<file path="src/rtl/updown_count_decoder.sv">
// rtl/updown_count_decoder.sv - decodes a sampled up/down count bus into steps, events and extended position
// Optional feature macro: STALL_DETECT_EN (hold-run stall detection; stall tied 0 when undefined).
module updown_count_decoder #(
    parameter int CW        = 5,
    parameter int PW        = 16,
    parameter int ERR_LIM   = 3,
    parameter int STALL_LIM = 8
) (
    input  logic          clk,
    input  logic          reset_n,
    input  logic [CW-1:0] count_in,
    input  logic          valid_in,
    input  logic          clr,
    output logic          locked,
    output logic          fault,
    output logic          dir,
    output logic          step_up,
    output logic          step_dn,
    output logic          wrap,
    output logic          reset_seen,
    output logic          preset_seen,
    output logic          err,
    output logic [PW-1:0] position,
    output logic [7:0]    err_total,
    output logic          stall
);

    typedef enum logic [1:0] {
        ST_UNLOCKED = 2'd0,
        ST_LOCKED   = 2'd1,
        ST_FAULT    = 2'd2
    } state_t;

    state_t        r_state;
    logic [CW-1:0] r_prev;
    logic [3:0]    r_err_run;
    logic          r_locked;
    logic          r_fault;
    logic          r_dir;
    logic          r_step_up;
    logic          r_step_dn;
    logic          r_wrap;
    logic          r_reset_seen;
    logic          r_preset_seen;
    logic          r_err;
    logic [PW-1:0] r_position;
    logic [7:0]    r_err_total;

    logic [CW-1:0] w_all_ones;
    logic [CW-1:0] w_diff;
    logic [3:0]    w_err_run_inc;
    logic          w_clear;

    assign w_all_ones    = {CW{1'b1}};
    assign w_diff        = count_in - r_prev;
    assign w_err_run_inc = r_err_run + 4'd1;
    assign w_clear       = !reset_n || clr;

    always_ff @(posedge clk) begin
        // Event pulses are single-cycle: default low, raised only by a decoded sample.
        r_step_up     <= 1'b0;
        r_step_dn     <= 1'b0;
        r_wrap        <= 1'b0;
        r_reset_seen  <= 1'b0;
        r_preset_seen <= 1'b0;
        r_err         <= 1'b0;
        if (w_clear) begin
            r_state     <= ST_UNLOCKED;
            r_prev      <= '0;
            r_err_run   <= '0;
            r_locked    <= 1'b0;
            r_fault     <= 1'b0;
            r_dir       <= 1'b0;
            r_position  <= '0;
            r_err_total <= '0;
        end else begin
            case (r_state)
                ST_UNLOCKED: begin
                    if (valid_in) begin
                        r_prev     <= count_in;
                        r_position <= PW'(count_in);
                        r_locked   <= 1'b1;
                        r_state    <= ST_LOCKED;
                    end
                end
                ST_LOCKED: begin
                    if (valid_in) begin
                        r_prev <= count_in;
                        if (w_diff == CW'(1)) begin
                            r_step_up  <= 1'b1;
                            r_dir      <= 1'b1;
                            r_position <= r_position + PW'(1);
                            r_wrap     <= (r_prev == w_all_ones);
                            r_err_run  <= '0;
                        end else if (w_diff == w_all_ones) begin
                            r_step_dn  <= 1'b1;
                            r_dir      <= 1'b0;
                            r_position <= r_position - PW'(1);
                            r_wrap     <= (r_prev == '0);
                            r_err_run  <= '0;
                        end else if (w_diff == '0) begin
                            r_err_run <= '0;
                        end else if (count_in == '0) begin
                            r_reset_seen <= 1'b1;
                            r_position   <= '0;
                            r_err_run    <= '0;
                        end else if (count_in == w_all_ones) begin
                            r_preset_seen <= 1'b1;
                            r_position    <= PW'(w_all_ones);
                            r_err_run     <= '0;
                        end else begin
                            r_err       <= 1'b1;
                            r_err_total <= (r_err_total == 8'hFF) ? r_err_total : r_err_total + 8'd1;
                            r_err_run   <= w_err_run_inc;
                            if (w_err_run_inc >= 4'(ERR_LIM)) begin
                                r_state  <= ST_FAULT;
                                r_locked <= 1'b0;
                                r_fault  <= 1'b1;
                            end
                        end
                    end
                end
                ST_FAULT: begin
                    r_locked <= 1'b0;
                    r_fault  <= 1'b1;
                end
                default: begin
                    r_state  <= ST_UNLOCKED;
                    r_locked <= 1'b0;
                    r_fault  <= 1'b0;
                end
            endcase
        end
    end

`ifdef STALL_DETECT_EN
    localparam int HW = $clog2(STALL_LIM + 1);

    logic [HW-1:0] r_hold_run;
    logic          r_stall;

    // The run saturates at STALL_LIM so long holds cannot roll the counter back below the limit.
    always_ff @(posedge clk) begin
        if (w_clear) begin
            r_hold_run <= '0;
            r_stall    <= 1'b0;
        end else if (r_state == ST_LOCKED && valid_in) begin
            if (w_diff == '0) begin
                if (r_hold_run < HW'(STALL_LIM)) begin
                    r_hold_run <= r_hold_run + HW'(1);
                end
                r_stall <= ((int'(r_hold_run) + 1) >= STALL_LIM);
            end else begin
                r_hold_run <= '0;
                r_stall    <= 1'b0;
            end
        end else if (r_state != ST_LOCKED) begin
            r_hold_run <= '0;
            r_stall    <= 1'b0;
        end
    end

    assign stall = r_stall;
`else
    assign stall = 1'b0;
`endif

    assign locked      = r_locked;
    assign fault       = r_fault;
    assign dir         = r_dir;
    assign step_up     = r_step_up;
    assign step_dn     = r_step_dn;
    assign wrap        = r_wrap;
    assign reset_seen  = r_reset_seen;
    assign preset_seen = r_preset_seen;
    assign err         = r_err;
    assign position    = r_position;
    assign err_total   = r_err_total;

endmodule

</file>
<file path="config.mk">
export PLATFORM = ihp-sg13g2
export DESIGN_NAME = updown_count_decoder
export DESIGN_NICKNAME = d
export VERILOG_FILES = /design/src/rtl/updown_count_decoder.sv
export SDC_FILE = /design/constraint.sdc
export NUM_CORES = 1
export LEC_CHECK = 0
export BUFFER_PORTS_ARGS = -buffer_cell sg13g2_buf_2
export CAP_MARGIN = 20
export CORE_MARGIN = 20
export CORE_UTILIZATION = 30
export CTS_CLUSTER_DIAMETER = 60
export DETAILED_ROUTE_END_ITERATION = 10
export HOLD_SLACK_MARGIN = 0.05
export RECOVER_POWER = 25
export SLEW_MARGIN = 10
export SYNTH_ARGS = -nofsm -noshare
export SYNTH_HDL_FRONTEND = slang
export SYNTH_SLANG_ARGS = --single-unit
</file>
<file path="constraint.sdc">
create_clock -name clk -period 4.8 [get_ports clk]
set_input_delay 0.72 -clock clk [delete_from_list [all_inputs] [get_ports clk]]
set_output_delay 0.72 -clock clk [all_outputs]
set_load 0.05 [all_outputs]
</file>
==> flow_summary.ini, run 1 <==
[global_routing]
grt_max_degree = 9
grt_pass1_vias = 3097
overflow = 0
grt_use_total_pct = 5.19
antenna_found_initial = 0
grt_first_pass_wirelength_microns = 19900

[critical_path]
cp_data_arrival_time_ns = 2.56
ff2ff_path_depth = 9
critPathLaunchType = input pin
worstPathRequired_ns = 4.85
worstSetupPathType = in -> reg
cp_max_fo = 8
crit_path_end_kind = flop

[clock_network]
post-cts-setup-buffers = 0
htreeDepth = 3
hold_buffers = 0
path_clk_slew_ns = 0.03
root_buffer = buf_8
cts_tree = done
cts_sinks = 44
cts_buffer_depth = 2
cts_resized = 0
numCtsBuffers = 9
clk_latency_ns = 0.18

[floorplan]
tap_cells = 0
ios = 43
fp.dieW_microns = 180
std_cell_rows = 36
core_area_sq_um = 19000
design.die.area_sq_um = 32500
fp.dieH_microns = 180
initial_utilization_pct = 31.1

[sta]
maxSlewViolCount = 0
fanout_violations = 0
fin_crit_sh_pct = 52.1
rsz0062_at_grt = no
finalCriticalPeriod_ns = 2.50
timing.setup.tns_ns = 0
tightest_slew_ns = 0.475
fmax_mhz = 400
max_slew_margin_pct = 81.1
finalClockSkew_ns = 0.00471
setup_violations = 0
report.final.hold_viol_count = 0

[yosys]
ys_seq_elements = 44
synth.most_common_cell = dfrbpq_1
synthCells = 432
synth_top_cell_by_area = dfrbpq_1
synth_commonest_cells = 44 x dfrbpq_1, 36 x o21ai_1, 35 x nand2_1, 35 x nand3_1
synth_ff_type = dfrbpq_1
synth_area_leaders = dfrbpq_1 36%, o21ai_1 5.5%, nand3_1 5.4%, nand2_1 4.3%, a21oi_1 4.3%
netlist.area_leader.share_pct = 36.5
syn_avg_cell_area_sq_um = 13.7
yosys.area_share.simple_pct = 35.4
ys_warn_count = 1
syn_area_sq_um = 5910
yosys-mux-area-fraction_pct = 2.24
synth_comb_area_leader = simple AND/OR/NAND/NOR gates
synth_cell_types = 38
synth_compound_area_share_pct = 14.0
synth-xor-area-share_pct = 3.20
ys_seq_area_share_pct = 36.5

[final_layout]
multi_input_area_sq_um = 3240
fillers = 1279
layout-drive-gt1-share_pct = 7.57
antenna-diode-count = 0
area_growth_pct = 10.2
nets = 509
seq_area_sq_um = 2160
final_area_sq_um = 6510

[power]
seqPwrFrac_pct = 61.0
p_int_uw = 667
p_sw_uw = 161
p_leak_nw = 800
ir_drop_mv = 2.10
power.density_nw_per_um2 = 127
p_clk_share_pct = 29.3
comb_power_share_pct = 9.7
swShare_pct = 19.4
power_uw = 829

[drt]
vias = 3089
post_drt_wl_per_cell_microns = 24.8
drt-total-wl_microns = 12500
firstDrtPassIters = 4
drc = 0
avgViaCountPerCell = 6.15
first_iter_violations = 192
postRouteAntennaNets = 0

[hold_path]
hold_depth = 2
hold_path_class = reg -> reg

[placed_design]
hpwl_microns = 9860
placed_area_sq_um = 6310
place_congestion = 0.507
port-buffer-count = 41

[run]
cap_violations = 0

[status]
status = completed
-- flip-flops by register name (all words and copies together) (netlist names) --
| signal | flops |
|---|---|
| position | 16 |
| err_total | 8 |
| r_prev | 5 |
| r_err_run | 4 |
| r_state | 2 |
| dir | 1 |
| err | 1 |
| fault | 1 |
| locked | 1 |
| preset_seen | 1 |
| reset_seen | 1 |
| step_dn | 1 |
| step_up | 1 |
| wrap | 1 |
-- power groups by stage --
stage                     Sequential [mW]  Combinational (mW)  Clock [mW]
after global routing                0.506              0.0882       0.265
after floorplan                     0.512              0.0622           0
after global placement              0.510              0.0779           0
after detailed placement            0.511              0.0791           0
final                               0.506              0.0800       0.243
after CTS                           0.506              0.0794       0.253
-- per-stage QoR --
| step | instances | hold WS (ns) | worst slack, ns | util [%] |
|---|---|---|---|---|
| floorplan | 475 | 0.293 | 2.74 | - |
| global placement | 489 | 0.296 | 2.26 | 33.2 |
| detailed placement | 489 | 0.309 | 2.15 | 33.2 |
| CTS | 502 | 0.317 | 2.34 | 34.4 |
| global route | 502 | 0.332 | 2.13 | 34.2 |
| finish | 502 | 0.310 | 2.30 | 34.2 |
-- final cells by class --
cell class              instances  share of cell area, %
multi-input cells             326                   49.8
flip-flops and latches         44                   33.1
repair buffers                 60                   7.30
tie cells                      45                   5.02
clock buffers                   9                   3.26
inverters                      14                   1.17
clock inverters                 4                  0.334
-- layer usage --
layer | up-vias | routed length [microns] | track usage [%]
Metal5 | - | 0 | 0
Metal4 | 0 | 486 | 0.123
Metal3 | 73 | 5490 | 8.31
Metal2 | 1389 | 6490 | 12.9
Metal1 | 1627 | - | -
-- path summary, 6_finish.rpt --
path | start | to | slack [ns]
max | count_in[2] | err_total[1] | 2.30
min | locked | locked | 0.31
max reg2reg | r_prev[1] | err_total[1] | 2.65
min reg2reg | locked | locked | 0.31
-- critical path: stages --
cell and delay (ns):
buf_2 0.10, xor2_1 0.26, or4_1 0.14, nand3_1 0.16, a22oi_1 0.17, nand4_1 0.44, nor3_2 0.33, a21oi_1 0.13
nand2b_1 0.10
-- layout by cell type, fill, tap and decap left out, types with 6 or more instances in the layout --
| cell type | netlist | routed |
|---|---|---|
| nand3_1 | 35 | 35 |
| and2_1 | 8 | 8 |
| nand2_1 | 35 | 35 |
| nor2b_1 | 14 | 14 |
| nor4_1 | 7 | 7 |
| xnor2_1 | 7 | 7 |
| a21oi_1 | 28 | 28 |
| a21o_1 | 7 | 7 |
| nand2b_1 | 23 | 23 |
| o21ai_1 | 36 | 36 |
| inv_1 | 14 | 18 |
| buf_2 | 7 | 22 |
| buf_1 | 33 | 38 |
| nor2_1 | 33 | 33 |
| nand4_1 | 11 | 11 |
| xor2_1 | 6 | 6 |
| dfrbpq_1 | 44 | 44 |
| a221oi_1 | 6 | 6 |
| nor3_1 | 27 | 27 |
| tiehi | 1 | 44 |
| buf_8 | 3 | 9 |
| and3_1 | 9 | 9 |
-- kinds of logic after synthesis --
kind of cell / count (synthesis)
simple gates: 226
xor+xnor: 13
flops: 44
compound gates: 83
mux: 4
buf+inv: 60
other cells: 2
Power figures use the tool's default switching activity.
==> inputs of run 2 (changes only) <==
clock period = 2.03 ns   (was 4.8 ns; I/O delays follow)
==> run 2 against run 1 <==
  * Utilization increased by 0.66 points
  * Sequential power up 140%
  * Final cell count is 2.6% higher
  * Die area did not move
  * Register-to-register slack got worse by 2.5 ns
  * Global-route usage about the same
  * Combinational power rose by 150%
  * Sequential cell count is the same
  * Clock-buffer cell count stayed put
  * Hold slack got worse by 0.0079 ns
  * Critical path type is now reg -> reg
  * Critical endpoint is now err_total[4]
==> flow_summary.ini, run 2 (synthesized netlist as in run 1, its figures left out) <==
[critical_path]
cp_slowest_cell = nor3_2
crit_buf_inv = 1
worstSetupPathType = reg -> reg
critical-path-top-delay-family = simple AND/OR/NAND/NOR gates
crit_path_end_kind = flop
critical_path.max_stage_delay_ns = 0.25
cp_max_fo = 8
path_cells = nor2b_1 > a21oi_2 > and3_1 > o21ai_1 > nand4_1 > buf_1 > nor3_2 > a21oi_1 > nand2b_1
r2r_setup_slack_ns = 0.17
worstPathRequired_ns = 2.08
ff2ff_path_depth = 9
critPathLaunchType = flop
r2r-start = r_prev[1]
cp_data_arrival_time_ns = 1.91
r2r-end = err_total[4]

[sta]
tightest_slew_ns = 0.368
fanout_violations = 0
fmax_mhz = 538
finalClockSkew_ns = 0.00706
report.final.hold_viol_count = 0
maxSlewViolCount = 0
setup_violations = 0
fin_crit_sh_pct = 91.6
finalCriticalPeriod_ns = 1.86
max_slew_margin_pct = 85.3

[power]
power_mw = 1.97
p_int_mw = 1.58
ir_drop_mv = 6.16
p_sw_uw = 384
p_clk_share_pct = 29.2
seqPwrFrac_pct = 60.8
p_leak_nw = 785
power.density_nw_per_um2 = 297
comb_power_share_pct = 10.1
swShare_pct = 19.5

[drt]
wl_metal4_microns = 420
metal3_length_microns = 5530
drc = 0
post_drt_wl_per_cell_microns = 24.3
wl_metal2_microns = 6560
avgViaCountPerCell = 6.18
first_iter_violations = 182
vias = 3183
drt-total-wl_microns = 12500
firstDrtPassIters = 4
postRouteAntennaNets = 0

[clock_network]
htreeDepth = 3
path_clk_slew_ns = 0.03
cts_sinks = 44
cts_tree = done
numCtsBuffers = 9
hold_buffers = 0
cts_buffer_depth = 2
root_buffer = buf_8
clk_latency_ns = 0.18

[global_routing]
gr-usage-metal3_pct = 8.48
grt_use_metal4_pct = 0
grt_use_total_pct = 5.23
grt_pass1_vias = 3153
antenna_found_initial = 0
grt_max_degree = 9
grt.busiest_layer = Metal2
grt_first_pass_wirelength_microns = 20000
overflow = 0
grtUsagemetal2_pct = 12.9

[final_layout]
final_common_cell = buf_1
final_cells = 515
area_growth_pct = 12.4
largest_reg_flops = 16
final_area_sq_um = 6640
antenna-diode-count = 0
layout-drive-gt1-share_pct = 8.16
layout_common_cells = 49 x buf_1, 44 x dfrbpq_1, 44 x tiehi
nets = 522
fin_util_pct = 34.9

[placed_design]
dp_cells = 501
placed_area_sq_um = 6410
place_congestion = 0.510
hpwl_microns = 9950
port-buffer-count = 41

[floorplan]
fp.dieW_microns = 180
ios = 43
design.die.area_sq_um = 32500
core_area_sq_um = 19000
fp.dieH_microns = 180
tap_cells = 0
initial_utilization_pct = 31.1
std_cell_rows = 36

[hold_path]
hold_path_class = reg -> reg
hold_depth = 2
worst_hold_path.endpoint = err_total[7]
worstHoldStart = err_total[7]

[run]
cap_violations = 0

[status]
status = completed
[run 2: tightest hold or removal path, cell delays in order (launching register included)]
cell      delay [ns]
dfrbpq_1        0.19
nand2_1         0.04
o21ai_1         0.04
[run 2: layer usage]
metal | vias to the layer above | share of wire (%)
Metal3 | 87 | 44
Metal4 | 4 | 3.3
Metal5 | - | 0.24
Metal1 | 1658 | -
Metal2 | 1434 | 52
[run 2: worst max-delay path by stage]
stage	startpoint	endpoint	slack (ns)	cells after the start
3_3_place_gp	count_in[0]	position[15]	0.07	11
4_1_cts	r_prev[0]	position[15]	0.12	10
2_1_floorplan	position[2]	position[15]	0.34	10
6_report	r_prev[1]	err_total[4]	0.17	9
3_5_place_dp	count_in[0]	position[15]	0.03	11
5_1_grt	r_prev[1]	position[15]	-0.01	10
[run 2: power groups by stage]
stage	Clock [mW]	Sequential (mW)	Combinational, mW
6_report	0.574	1.20	0.198
2_1_floorplan	0	1.21	0.147
5_1_grt	0.627	1.20	0.219
3_5_place_dp	0	1.21	0.195
3_3_place_gp	0	1.21	0.191
4_1_cts	0.590	1.20	0.196
[run 2: final cells by class]
| class | count | area, sq um |
|---|---|---|
| clock buffer | 9 | 212 |
| clock inverter | 4 | 21.8 |
| fill | 1287 | 12400 |
| inverter | 14 | 76.2 |
| multi-input combinational | 326 | 3250 |
| sequential | 44 | 2160 |
| tie | 45 | 327 |
| timing repair buffer | 73 | 593 |
[run 2: metrics by stage]
| step | hold slack [ns] | setup slack [ns] | setup TNS [ns] |
|---|---|---|---|
| 2_1_floorplan | 0.293 | 0.339 | 0 |
| 3_3_place_gp | 0.292 | 0.0706 | 0 |
| 3_5_place_dp | 0.295 | 0.0272 | 0 |
| 4_1_cts | 0.304 | 0.117 | 0 |
| 5_1_grt | 0.332 | -0.0125 | -0.0235 |
| 6_report | 0.302 | 0.170 | 0 |
[run 2: timing repair]
item / CTS / global route
resized for setup: 0 / 2
endpoints found under the setup margin: 0 / 8
setup buffers: 0 / 1
